<file path="src/rtl/multisim_push_serializer_pkg.sv">
// Shared types and elaboration helpers for the multisim push serializer.
// Beat count is the ceiling of payload width over beat width.
package multisim_pkg;

    typedef enum logic {
        IDLE = 1'b0,
        SEND = 1'b1
    } ser_state_e;

    function automatic int beats_for(input int in_w, input int out_w);
        return (in_w + out_w - 1) / out_w;
    endfunction

    function automatic bit cfg_ok(input int in_w, input int out_w, input int depth);
        return (in_w >= 1) && (out_w >= 1) && (depth >= 2) && ((depth & (depth - 1)) == 0);
    endfunction

endpackage

</file>
<file path="src/rtl/multisim_push_serializer_if.sv">
// Word-in / beat-out stream bundle; slave is the serializer, master is its feeder and sink.
interface multisim_push_serializer_if #(
    parameter int IN_WIDTH   = 256,
    parameter int OUT_WIDTH  = 64,
    parameter int FIFO_DEPTH = 4
);
    localparam int LVL_W = $clog2(FIFO_DEPTH + 1);

    logic                 in_vld;
    logic                 in_rdy;
    logic [IN_WIDTH-1:0]  in_data;
    logic                 out_vld;
    logic                 out_rdy;
    logic [OUT_WIDTH-1:0] out_data;
    logic                 out_last;
    logic [LVL_W-1:0]     fifo_level;

    modport master (
        output in_vld, in_data, out_rdy,
        input  in_rdy, out_vld, out_data, out_last, fifo_level
    );

    modport slave (
        input  in_vld, in_data, out_rdy,
        output in_rdy, out_vld, out_data, out_last, fifo_level
    );

endinterface

</file>
<file path="src/rtl/multisim_push_serializer_fifo.sv">
// Synchronous FIFO with registered storage, wrap-bit pointers and a registered level.
// Read data is the head entry, valid whenever empty is low; caller never pushes when full.
module multisim_sync_fifo #(
    parameter int WIDTH = 8,
    parameter int DEPTH = 4
) (
    input  logic                       clk,
    input  logic                       rst,
    input  logic                       push,
    input  logic [WIDTH-1:0]           push_data,
    input  logic                       pop,
    output logic [WIDTH-1:0]           pop_data,
    output logic                       full,
    output logic                       empty,
    output logic [$clog2(DEPTH+1)-1:0] level
);
    localparam int AW = $clog2(DEPTH);
    localparam int LW = $clog2(DEPTH + 1);

    logic [AW:0]      wr_ptr_q, wr_ptr_d;
    logic [AW:0]      rd_ptr_q, rd_ptr_d;
    logic [LW-1:0]    level_q, level_d;
    logic [WIDTH-1:0] mem_q [DEPTH];

    always_comb begin
        wr_ptr_d = wr_ptr_q + (AW+1)'(push);
        rd_ptr_d = rd_ptr_q + (AW+1)'(pop);
        level_d  = level_q;
        case ({push, pop})
            2'b10:   level_d = level_q + LW'(1);
            2'b01:   level_d = level_q - LW'(1);
            default: level_d = level_q;
        endcase
    end

    always_ff @(posedge clk or posedge rst) begin
        if (rst) begin
            wr_ptr_q <= '0;
            rd_ptr_q <= '0;
            level_q  <= '0;
        end else begin
            wr_ptr_q <= wr_ptr_d;
            rd_ptr_q <= rd_ptr_d;
            level_q  <= level_d;
        end
    end

    // Storage needs no reset: an entry is only read after it has been written.
    always_ff @(posedge clk) begin
        if (push) begin
            mem_q[wr_ptr_q[AW-1:0]] <= push_data;
        end
    end

    assign empty    = (wr_ptr_q == rd_ptr_q);
    assign full     = (wr_ptr_q[AW] != rd_ptr_q[AW]) && (wr_ptr_q[AW-1:0] == rd_ptr_q[AW-1:0]);
    assign level    = level_q;
    assign pop_data = mem_q[rd_ptr_q[AW-1:0]];

endmodule

</file>
<file path="src/rtl/multisim_push_serializer.sv">
// Buffers wide words in a FIFO and emits each as BEATS LSB-first beats; first beat one cycle after accept.
// in_rdy drops only when the FIFO is full; output beats hold under out_rdy stall, no bubble between words.
module multisim_push_serializer
    import multisim_pkg::*;
#(
    parameter int IN_WIDTH   = 256,
    parameter int OUT_WIDTH  = 64,
    parameter int FIFO_DEPTH = 4
) (
    input  logic                       clk,
    input  logic                       rst,
    multisim_push_serializer_if.slave  bus
);
    localparam int BEATS = beats_for(IN_WIDTH, OUT_WIDTH);
    localparam int SHW   = BEATS * OUT_WIDTH;
    localparam int BW    = (BEATS > 1) ? $clog2(BEATS) : 1;
    localparam int LW    = $clog2(FIFO_DEPTH + 1);
    localparam logic [BW-1:0] LAST_IDX = BW'(BEATS - 1);

    if (!cfg_ok(IN_WIDTH, OUT_WIDTH, FIFO_DEPTH)) begin : g_cfg_err
        $error("multisim_push_serializer: illegal IN_WIDTH/OUT_WIDTH/FIFO_DEPTH");
    end

    logic                fifo_push;
    logic                fifo_pop;
    logic                fifo_full;
    logic                fifo_empty;
    logic [IN_WIDTH-1:0] fifo_dout;
    logic [LW-1:0]       fifo_level;

    ser_state_e     state_q, state_d;
    logic [BW-1:0]  beat_idx_q, beat_idx_d;
    logic [SHW-1:0] shift_q, shift_d;
    logic           out_vld_q, out_vld_d;
    logic           out_last_q, out_last_d;
    logic           last_beat;
    logic           xfer;

    assign bus.in_rdy     = !rst && !fifo_full;
    assign fifo_push      = bus.in_vld && bus.in_rdy;
    assign bus.fifo_level = fifo_level;

    multisim_sync_fifo #(
        .WIDTH (IN_WIDTH),
        .DEPTH (FIFO_DEPTH)
    ) u_fifo (
        .clk       (clk),
        .rst       (rst),
        .push      (fifo_push),
        .push_data (bus.in_data),
        .pop       (fifo_pop),
        .pop_data  (fifo_dout),
        .full      (fifo_full),
        .empty     (fifo_empty),
        .level     (fifo_level)
    );

    assign last_beat = (beat_idx_q == LAST_IDX);
    assign xfer      = out_vld_q && bus.out_rdy;

    always_ff @(posedge clk or posedge rst) begin
        if (rst) begin
            state_q    <= IDLE;
            beat_idx_q <= '0;
            shift_q    <= '0;
            out_vld_q  <= 1'b0;
            out_last_q <= 1'b0;
        end else begin
            state_q    <= state_d;
            beat_idx_q <= beat_idx_d;
            shift_q    <= shift_d;
            out_vld_q  <= out_vld_d;
            out_last_q <= out_last_d;
        end
    end

    // Loading zero-extends the word, which pads the upper part of the final beat.
    always_comb begin
        state_d    = state_q;
        beat_idx_d = beat_idx_q;
        shift_d    = shift_q;
        fifo_pop   = 1'b0;
        case (state_q)
            IDLE: begin
                if (!fifo_empty) begin
                    fifo_pop   = 1'b1;
                    shift_d    = SHW'(fifo_dout);
                    beat_idx_d = '0;
                    state_d    = SEND;
                end
            end
            SEND: begin
                if (xfer) begin
                    if (!last_beat) begin
                        shift_d    = shift_q >> OUT_WIDTH;
                        beat_idx_d = beat_idx_q + BW'(1);
                    end else if (!fifo_empty) begin
                        fifo_pop   = 1'b1;
                        shift_d    = SHW'(fifo_dout);
                        beat_idx_d = '0;
                    end else begin
                        shift_d    = '0;
                        beat_idx_d = '0;
                        state_d    = IDLE;
                    end
                end
            end
            default: state_d = IDLE;
        endcase
    end

    // Outputs are registered from the next-state values so they come straight from flops.
    always_comb begin
        out_vld_d  = (state_d == SEND);
        out_last_d = (state_d == SEND) && (beat_idx_d == LAST_IDX);
    end

    assign bus.out_vld  = out_vld_q;
    assign bus.out_last = out_last_q;
    assign bus.out_data = shift_q[OUT_WIDTH-1:0];

endmodule

</file>
<file path="src/flat_wrapper.sv">
// flat-port wrapper written by rule: the top's interface ports become plain ports
module multisim_push_serializer_flat import multisim_pkg::*;
#(
    parameter int IN_WIDTH   = 256,
    parameter int OUT_WIDTH  = 64,
    parameter int FIFO_DEPTH = 4
)
  (clk, rst, bus_in_vld, bus_in_data, bus_out_rdy, bus_in_rdy, bus_out_vld, bus_out_data, bus_out_last, bus_fifo_level);
  multisim_push_serializer_if #(.IN_WIDTH(IN_WIDTH), .OUT_WIDTH(OUT_WIDTH), .FIFO_DEPTH(FIFO_DEPTH)) bus_i ();
  input  logic clk;
  input  logic rst;
  input wire logic [$bits(bus_i.in_vld)-1:0] bus_in_vld;
  input wire logic [$bits(bus_i.in_data)-1:0] bus_in_data;
  input wire logic [$bits(bus_i.out_rdy)-1:0] bus_out_rdy;
  output wire logic [$bits(bus_i.in_rdy)-1:0] bus_in_rdy;
  output wire logic [$bits(bus_i.out_vld)-1:0] bus_out_vld;
  output wire logic [$bits(bus_i.out_data)-1:0] bus_out_data;
  output wire logic [$bits(bus_i.out_last)-1:0] bus_out_last;
  output wire logic [$bits(bus_i.fifo_level)-1:0] bus_fifo_level;
  assign bus_i.in_vld = bus_in_vld;
  assign bus_i.in_data = bus_in_data;
  assign bus_i.out_rdy = bus_out_rdy;
  assign bus_in_rdy = bus_i.in_rdy;
  assign bus_out_vld = bus_i.out_vld;
  assign bus_out_data = bus_i.out_data;
  assign bus_out_last = bus_i.out_last;
  assign bus_fifo_level = bus_i.fifo_level;
  multisim_push_serializer #(.IN_WIDTH(IN_WIDTH), .OUT_WIDTH(OUT_WIDTH), .FIFO_DEPTH(FIFO_DEPTH)) u_core (.clk(clk), .rst(rst), .bus(bus_i));
endmodule
</file>
<file path="config.mk">
export PLATFORM = ihp-sg13g2
export DESIGN_NAME = multisim_push_serializer_flat
export DESIGN_NICKNAME = d
export VERILOG_FILES = /design/src/rtl/multisim_push_serializer_pkg.sv /design/src/rtl/multisim_push_serializer_if.sv /design/src/rtl/multisim_push_serializer_fifo.sv /design/src/rtl/multisim_push_serializer.sv /design/src/flat_wrapper.sv
export SDC_FILE = /design/constraint.sdc
export NUM_CORES = 1
export LEC_CHECK = 0
export BUFFER_PORTS_ARGS = -buffer_cell sg13g2_buf_2
export CAP_MARGIN = 20
export CORE_MARGIN = 24
export CORE_UTILIZATION = 54
export CTS_CLUSTER_DIAMETER = 60
export DETAILED_ROUTE_END_ITERATION = 7
export PLACE_DENSITY_LB_ADDON = 0.3
export SLEW_MARGIN = 10
export SYNTH_ARGS = -nofsm -noshare
export SYNTH_HDL_FRONTEND = slang
export SYNTH_SLANG_ARGS = --single-unit
export TNS_END_PERCENT = 30
</file>
<file path="constraint.sdc">
create_clock -name clk -period 6.3 [get_ports clk]
set_input_delay 0.945 -clock clk [delete_from_list [all_inputs] [get_ports clk]]
set_output_delay 0.945 -clock clk [all_outputs]
set_load 0.02 [all_outputs]
</file>
==> results.cfg, run 1 <==
[synthesis]
yosysSeqAreaShare = 0.5957
avgSynthCellArea_um2 = 27.34
ys_seq_elements = 1293
synth_area_um2 = 106300
synth_cell_types = 26
yosysWarnings = 1
synth_ff_type = dfrbpq_1
synthCells = 3889

[sta]
drv_slew = 0
hold_viol_final = 0
fin_ws_ns = 3.008
worst_pin_slew_ns = 0.7347
drv_fanout = 1
setup_tns_ns = 0
clock_skew_ns = 0.01759
grt_setup_unrepaired = false
finalCritPeriodShare = 0.5225
setup_viol = 0
period_needed_ns = 3.292
max_freq_mhz = 303.8
relSlewSlack = 0.7070

[layout]
final_common_cell = dfrbpq_1
final_cell_mix = dfrbpq_1, mux2_1, tiehi
final-seq-area_um2 = 63340
n_antenna_cell = 0
multi_input_area_um2 = 35930
fillers = 8599
drive_above_1_share = 0.1048
finalNetCount = 5802
area_growth_pct = 16.70

[grt]
first_global_vias = 37031
grt_max_degree = 17
grt_first_pass_wirelength_mm = 294.4
grt_util_all_layers = 0.1049
antenna_found_initial = 4
overflow = 0

[route]
vias = 33503
ant_nets = 0
routedWlPerCell_um = 35.88
wl_metal2_mm = 103.2
first_pass_iters = 4
metal3WireLength_mm = 95.00
drc = 0
metal4_length_mm = 2.095
via_per_inst = 6.003
drt_iter0_drc = 1302
routed_wl_mm = 200.3

[die]
chipWidth_um = 491.7
die_y_um = 491.7
taps = 0
num_io_pins = 330
rows = 116
die_area_um2 = 241800
core_area_um2 = 194500
initial_utilization = 0.5468

[clocking]
clock-sinks = 1293
htree_levels = 5
cts_setup_buffers = 0
cts-root-buf = buf_16
ctsHoldBuffers = 0
cts.repair.resized = 0
numCtsBuffers = 220
clk_latency_ns = 0.43
cts.path.max_buffers = 4
path_clk_slew_ns = 0.02
cts_tree = built

[min_path]
min_path_type = reg -> reg
whs_endpoint = u_core.shift_q[234]
hold_path_depth = 2
hp-start = u_core.shift_q[234]

[setup_path]
reg2reg_slack_ns = 3.01
start_kind = flip-flop
regToRegStartpoint = u_core.u_fifo.rd_ptr_q[0]
cp_common_cell = buf_1
critical_path_peak_fanout = 8
reg2reg_depth = 10
crit_arrival_ns = 3.59
worstSetupPathType = reg -> reg
critPathMaxStageDelay_ns = 0.41
crit_path_end_kind = flip-flop
critPathSlowestCell = buf_1
r2r-end = u_core.shift_q[89]
cp.required_ns = 6.59
path_cells = buf_1 > buf_1 > buf_1 > buf_1 > buf_1 > buf_1 > buf_1 > mux4_1 > nand2_1 > nand3_1

[run_status]
status = finished, violations left
violations = fanout limit

[placement]
io_buffers = 329
place_ws_ns = 2.839
post-dp-hpwl_mm = 156.0
routabilityCongestion = 0.5242

[power_and_ir_drop]
fin_total_pwr_w = 0.03326
p_leak_nw = 5392
powerDensity_nw_per_um2 = 268.0
ir_drop_uv = 3801

[run]
maxCapViolCount = 0
## how the worst max path moves through the flow
stage | start | endpoint | slack (ns) | depth (start not counted)
finish | u_core.u_fifo.rd_ptr_q[0] | u_core.shift_q[89] | 3.01 | 10
global route | u_core.u_fifo.rd_ptr_q[0] | u_core.shift_q[39] | 2.84 | 10
CTS | u_core.u_fifo.rd_ptr_q[0] | u_core.shift_q[89] | 3.02 | 10
detailed placement | bus_in_vld | u_core.u_fifo.mem_q[3][31] | 2.84 | 11
global placement | bus_in_vld | u_core.u_fifo.mem_q[3][32] | 2.88 | 11
floorplan | rst | bus_in_rdy | 2.07 | 2
## worst max-delay path, delay by kind of cell (launching register included)
family                 cells  cell delay (ns)
buffers and inverters      7             2.42
DFF                        1             0.30
muxes                      1             0.30
and+or+nand+nor            2             0.14
## registers in the layout (all words and copies together), names as in the netlist
signal                  cells
u_core.u_fifo.mem_q      1024
u_core.shift_q            256
u_core.u_fifo.level         3
u_core.u_fifo.rd_ptr_q      3
u_core.u_fifo.wr_ptr_q      3
u_core.beat_idx_q           2
u_core.bus.out_last         1
u_core.state_q              1
## synth_stat cells, types with 4 or more instances
master	number	area share
a22oi_1	67	0.0068
buf_1	135	0.0092
dfrbpq_1	1293	0.60
xnor2_1	13	0.0018
buf_8	96	0.021
buf_2	45	0.0038
o21ai_1	4	0.00034
inv_1	67	0.0034
buf_4	28	0.0038
mux4_1	256	0.092
and2_1	4	0.00034
nand2_1	391	0.027
mux2_1	1026	0.18
buf_16	58	0.025
nand3_1	385	0.033
a21oi_1	4	0.00034
## kinds of logic (layout without fill, tap and decap cells)
logic type	count (synthesis)	count (layout)	share of synthesized area
flops	1293	1293	0.5957
mux	1282	1282	0.2668
simple gates	793	793	0.06133
buf+inv	429	1098	0.06635
compound gates	75	75	0.007519
xor+xnor	16	16	0.002184
other cells	1	1024	0.00006826
## metal layers
metal / vias to the layer above / track usage / part of all wire
Metal1: 17641 / - / -
Metal4: 2 / 0.0004777 / 0.010
Metal5: - / 0 / 0.000015
Metal2: 15531 / 0.2429 / 0.52
Metal3: 329 / 0.1814 / 0.47
## layout make-up
type	count	share of cell area
inverters	67	0.002954
multi-input cells	2166	0.2895
flip-flops and latches	1293	0.5105
clock buffers	235	0.08573
repair buffers	770	0.04985
clock inverters	26	0.001565
tie cells	1024	0.05989
## through the flow
step	utilization	instances	area (µm²)	hold WS [ns]
4_1_cts	0.6380	5581	124100	0.2966
6_report	0.6380	5581	124100	0.3082
2_1_floorplan	-	4912	113800	0.2787
3_3_place_gp	0.5823	5320	113300	0.2939
5_1_grt	0.6380	5581	124100	0.3168
3_5_place_dp	0.5823	5320	113300	0.3016
## power by group
group          internal (W)  total (W)  switching, W
clock network       0.00543    0.00801       0.00258
registers            0.0164     0.0179       0.00144
logic               0.00439    0.00738       0.00299
(Power assumes the default switching activity.)
==> inputs of run 2 (changes only) <==
--- a/config.mk
+++ b/config.mk
@@ -8,7 +8,7 @@
 export BUFFER_PORTS_ARGS = -buffer_cell sg13g2_buf_2
 export CAP_MARGIN = 20
 export CORE_MARGIN = 24
-export CORE_UTILIZATION = 54
+export CORE_UTILIZATION = 60
 export CTS_CLUSTER_DIAMETER = 60
 export DETAILED_ROUTE_END_ITERATION = 7
 export PLACE_DENSITY_LB_ADDON = 0.3
==> constraint.sdc (replaced) <==
create_clock -name clk -period 3.3 [get_ports clk]
set_input_delay 0.495 -clock clk [delete_from_list [all_inputs] [get_ports clk]]
set_output_delay 0.495 -clock clk [all_outputs]
set_load 0.02 [all_outputs]
==> run 2 against run 1 <==
The flow still finishes with violations (fanout limit); sequential cell count did not move; first-iteration DRC count increased by 19%; critical endpoint is now u_core.u_fifo.mem_q[2][41]; worst setup slack got worse by 2.3 ns; non-clock buffer count increased by 40; routed wire length increased by 0.33%; global-route usage is 1.0 points higher; sequential power up 91%; highest routed layer unchanged; count of clock-buffer cells in the layout shrank 5; register-to-register slack worse by 2.3 ns.
==> results.cfg, run 2 (same netlist as run 1, synthesis figures left out) <==
[run_status]
status = finished, violations left
violations = fanout limit

[layout]
final-seq-area_um2 = 63340
fillers = 6855
final_cell_mix = dfrbpq_1, mux2_1, tiehi
final_common_cell = dfrbpq_1
finalNetCount = 5839
fin_cells = 5612
largest_reg_flops = 1024
drive_above_1_share = 0.1093
multi_input_area_um2 = 35930
area_growth_pct = 16.85

[die]
die_area_um2 = 219900
chipWidth_um = 469.0
core_area_um2 = 175000
num_io_pins = 330
rows = 110
taps = 0
die_y_um = 469.0
initial_utilization = 0.6075

[setup_path]
reg2reg_slack_ns = 0.74
critPathLaunch = u_core.u_fifo.rd_ptr_q[0]
crit_family = buffers and inverters
crit_path_end_kind = flip-flop
critPathSlowestCell = dfrbpq_1
critPathMaxStageDelay_ns = 0.39
regToRegStartpoint = u_core.u_fifo.rd_ptr_q[0]
cp_common_cell = buf_1
crit_buf_inv = 4
r2r-end = u_core.u_fifo.mem_q[2][41]
critical_path_peak_fanout = 8
worstSetupPathType = reg -> reg
crit_arrival_ns = 2.87
path_cells = xnor2_1 > nand3_1 > and2_1 > and3_2 > buf_8 > buf_1 > buf_1 > buf_1 > mux2_1
cp.required_ns = 3.60
path_depth = 9
reg2reg_depth = 9
start_kind = flip-flop

[clocking]
cts-root-buf = buf_16
clock-sinks = 1293
clk_latency_ns = 0.43
numCtsBuffers = 217
cts.path.max_buffers = 4
cts_setup_buffers = 0
ctsHoldBuffers = 0
cts.repair.resized = 0
cts_tree = built
htree_levels = 5
path_clk_slew_ns = 0.02

[sta]
hold_viol_final = 0
period_needed_ns = 2.561
grt_setup_unrepaired = false
worst_pin_slew_ns = 0.7331
drv_slew = 0
setup_tns_ns = 0
drv_fanout = 1
max_freq_mhz = 390.5
fin_ws_ns = 0.7391
clock_skew_ns = 0.01934
finalCritPeriodShare = 0.7760
setup_viol = 0
relSlewSlack = 0.7076

[route]
ant_nets = 0
routedWlPerCell_um = 35.80
top_layer_used = Metal5
metal3WireLength_mm = 92.92
via_per_inst = 6.063
first_pass_iters = 4
drt_iter0_drc = 1545
vias = 34026
drc = 0
metal4_length_mm = 3.159
routed_wl_mm = 200.9
wl_metal2_mm = 104.8

[run]
maxCapViolCount = 0

[min_path]
whs_endpoint = u_core.u_fifo.mem_q[0][100]
hp-start = bus_in_data[100]
min_path_type = in -> reg
hold_path_depth = 2

[placement]
place_inst = 5360
routabilityCongestion = 0.5244
place_ws_ns = 0.5626
post-dp-hpwl_mm = 155.1
io_buffers = 329

[power_and_ir_drop]
power_frac_seq = 0.540
power.switching_w = 0.01327
powerDensity_nw_per_um2 = 508.5
clock_power_share = 0.236
combPwrFrac = 0.223
p_leak_nw = 4206
swShare = 0.2101
internal-power_w = 0.04990
ir_drop_uv = 10570

[grt]
grt_max_degree = 17
grt_first_pass_wirelength_mm = 296.3
overflow = 0
first_global_vias = 37194
antenna_found_initial = 10
grt_util_all_layers = 0.1152
run 2: cell count changes in the layout (fill, tap and decap cells not counted), sizes merged:
| cell | change |
|---|---|
| buf | +35 |
| inv | -6 |
| antennanp | +2 |
run 2: how the worst max path moves through the flow:
stage,end,slack [ns]
2_1_floorplan,bus_in_rdy,1.02
5_1_grt,u_core.u_fifo.mem_q[2][175],0.54
3_3_place_gp,u_core.u_fifo.mem_q[3][157],0.71
3_5_place_dp,u_core.u_fifo.mem_q[2][30],0.56
4_1_cts,u_core.u_fifo.mem_q[2][204],0.67
6_report,u_core.u_fifo.mem_q[2][41],0.74
run 2: power by group through the flow:
stage	registers, W	clock network, W	logic [W]
2_1_floorplan	0.0330	0	0.0121
3_3_place_gp	0.0341	0	0.0137
3_5_place_dp	0.0343	0	0.0140
4_1_cts	0.0341	0.0149	0.0142
5_1_grt	0.0347	0.0155	0.0152
6_report	0.0341	0.0149	0.0141
run 2: per-stage QoR:
stage               power [W]    util  hold slack [ns]  area, µm²
floorplan             0.04509       -           0.2787     113800
finish                0.06318  0.7098           0.2787     124200
global placement      0.04775  0.6497           0.3001     113700
global route          0.06536  0.7098           0.1702     124200
CTS                   0.06324  0.7098           0.1747     124200
detailed placement    0.04823  0.6498           0.2991     113700
run 2: area by class of cell:
class,instances,area share
Clock buffer,230,0.08345
Tie cell,1024,0.05982
Multi-Input combinational cell,2166,0.2892
Clock inverter,20,0.001037
Timing Repair Buffer,810,0.05365
Inverter,67,0.002979
Antenna cell,2,0.00008762
Sequential cell,1293,0.5098
run 2: worst register-to-register path: cells and delay by family, from the launching register on:
family	cells	stage delay, ns
XOR/XNOR	1	0.23
flip-flops	1	0.39
buffers and inverters	4	1.00
AND/OR/NAND/NOR	3	0.60
multiplexers	1	0.23
run 2: routing by layer:
layer,GRT usage,up-vias
Metal1,-,17709
Metal2,0.2716,15901
Metal3,0.1936,408
Metal4,0.002621,8
Metal5,0,-
==> inputs of run 3 (changes only) <==
--- a/config.mk
+++ b/config.mk
@@ -8,7 +8,7 @@
 export BUFFER_PORTS_ARGS = -buffer_cell sg13g2_buf_2
 export CAP_MARGIN = 20
 export CORE_MARGIN = 24
-export CORE_UTILIZATION = 60
+export CORE_UTILIZATION = 54
 export CTS_CLUSTER_DIAMETER = 60
 export DETAILED_ROUTE_END_ITERATION = 7
 export PLACE_DENSITY_LB_ADDON = 0.3
==> constraint.sdc (replaced) <==
create_clock -name clk -period 2.2 [get_ports clk]
set_input_delay 0.33 -clock clk [delete_from_list [all_inputs] [get_ports clk]]
set_output_delay 0.33 -clock clk [all_outputs]
set_load 0.02 [all_outputs]
==> run 3 against run 2 <==
Register-to-register slack got worse by 0.56 ns; die area increased by 9.9%; cell area increased by 0.74%; combinational power up 52%; highest routed layer unchanged; the run still ends with fanout limit unresolved; core utilization down 6.6 points; largest cell class unchanged.
==> results.cfg, run 3 (same netlist as run 1, synthesis figures left out) <==
[setup_path]
critical_path_peak_fanout = 8
worstSetupPathType = reg -> reg
reg2reg_depth = 7
start_kind = flip-flop
crit_path_end_kind = flip-flop
cp.required_ns = 2.50
crit_arrival_ns = 2.32

[clocking]
cts.path.max_buffers = 4
cts-root-buf = buf_16
clock-sinks = 1293
path_clk_slew_ns = 0.02
cts.repair.resized = 0
numCtsBuffers = 217
clk_latency_ns = 0.43
cts_tree = built
htree_levels = 5

[run]
maxCapViolCount = 0

[die]
initial_utilization = 0.5468
num_io_pins = 330
rows = 116
taps = 0
die_area_um2 = 241800
chipWidth_um = 491.7
die_y_um = 491.7
core_area_um2 = 194500

[layout]
drive_above_1_share = 0.1232
final-seq-area_um2 = 63340
largest_reg_flops = 1024
finalNetCount = 5903
final_common_cell = dfrbpq_1
final_cell_mix = dfrbpq_1, mux2_1, tiehi
fillers = 8556
final_area_um2 = 125200
area_growth_pct = 17.71
fin_cells = 5676
multi_input_area_um2 = 35930

[sta]
period_needed_ns = 2.024
setup_viol = 0
setup_tns_ns = 0
hold_viol_final = 0
drv_slew = 0
clock_skew_ns = 0.01688
relSlewSlack = 0.8162
finalCritPeriodShare = 0.9200
worst_pin_slew_ns = 0.4608
fin_ws_ns = 0.1759
max_freq_mhz = 494.1
grt_setup_unrepaired = false
drv_fanout = 1

[min_path]
min_path_type = in -> reg
hold_path_depth = 2

[route]
routed_wl_mm = 201.8
ant_nets = 0
via_per_inst = 5.992
drc = 0
routedWlPerCell_um = 35.56
first_pass_iters = 6
drt_iter0_drc = 1473
vias = 34013

[grt]
grt_max_degree = 17
first_global_vias = 37441
antenna_found_initial = 8
grt_first_pass_wirelength_mm = 297.2
grt_util_all_layers = 0.1058
overflow = 0

[placement]
place_ws_ns = 0.1468
io_buffers = 329
place_inst = 5423
routabilityCongestion = 0.5238
place_area_um2 = 114700
post-dp-hpwl_mm = 157.2

[power_and_ir_drop]
ir_drop_uv = 16090
p_leak_nw = 5336
powerDensity_nw_per_um2 = 757.9

[run_status]
status = finished, violations left
violations = fanout limit
[run 3: cell types whose count changed in the layout (fill, tap and decap cells not counted), moves of 2 or more]
cell   before  now
inv_2       5    7
buf_2     357  412
buf_1     440  418
buf_4       8   19
buf_8       8   26
[run 3: cell type report]
class                   instances  share of cell area
inverters                      67            0.002957
repair buffers                874             0.06096
diodes                          1          0.00004349
tie cells                    1024             0.05938
flip-flops and latches       1293              0.5061
multi-input cells            2166              0.2870
clock inverters                23            0.001232
clock buffers                 228             0.08228
[run 3: final timing paths]
kind,startpoint,endpoint,slack [ns]
hold / removal,bus_in_data[90],u_core.u_fifo.mem_q[2][90],0.12
setup / recovery,u_core.u_fifo.rd_ptr_q[1],u_core.shift_q[66],0.18
min in group asynchronous,rst,u_core.shift_q[134],0.36
max in group asynchronous,rst,u_core.shift_q[227],1.25
hold reg to reg,u_core.shift_q[42],u_core.shift_q[42],0.31
setup reg to reg,u_core.u_fifo.rd_ptr_q[1],u_core.shift_q[66],0.18
[run 3: per-layer routing]
layer	GRT usage	wire length, µm	vias up
Metal2	0.2444	103400	15776
Metal1	-	-	17873
Metal3	0.1831	95500	362
Metal4	0.001092	2905	2
Metal5	0	6	-
[run 3: timing repair]
item / in CTS / in global routing
setup buffers: 0 / 0
hold endpoints to repair: 1 / 0
hold buffers: 1 / 0
[run 3: critical path: stages, from the launching register on]
cell and delay [ns]:
dfrbpq_1 0.31, buf_1 0.29, buf_1 0.32, buf_1 0.34
buf_1 0.24, mux4_1 0.24, nand2_1 0.08, nand3_1 0.08
[run 3: per-stage QoR]
step / util / power (W) / hold slack (ns)
finish: 0.6436 / 0.09486 / 0.1190
global route: 0.6436 / 0.09832 / 0.01066
CTS: 0.6435 / 0.09512 / 0.001584
detailed placement: 0.5897 / 0.07266 / 0.2939
global placement: 0.5897 / 0.07204 / 0.2893
floorplan: - / 0.06763 / 0.2787
[run 3: report_power, final]
part           total (W)  internal (W)  switching, W
combinational     0.0214        0.0129       0.00845
sequential        0.0511        0.0471       0.00408
clock             0.0224        0.0150       0.00731
total             0.0949        0.0750        0.0198
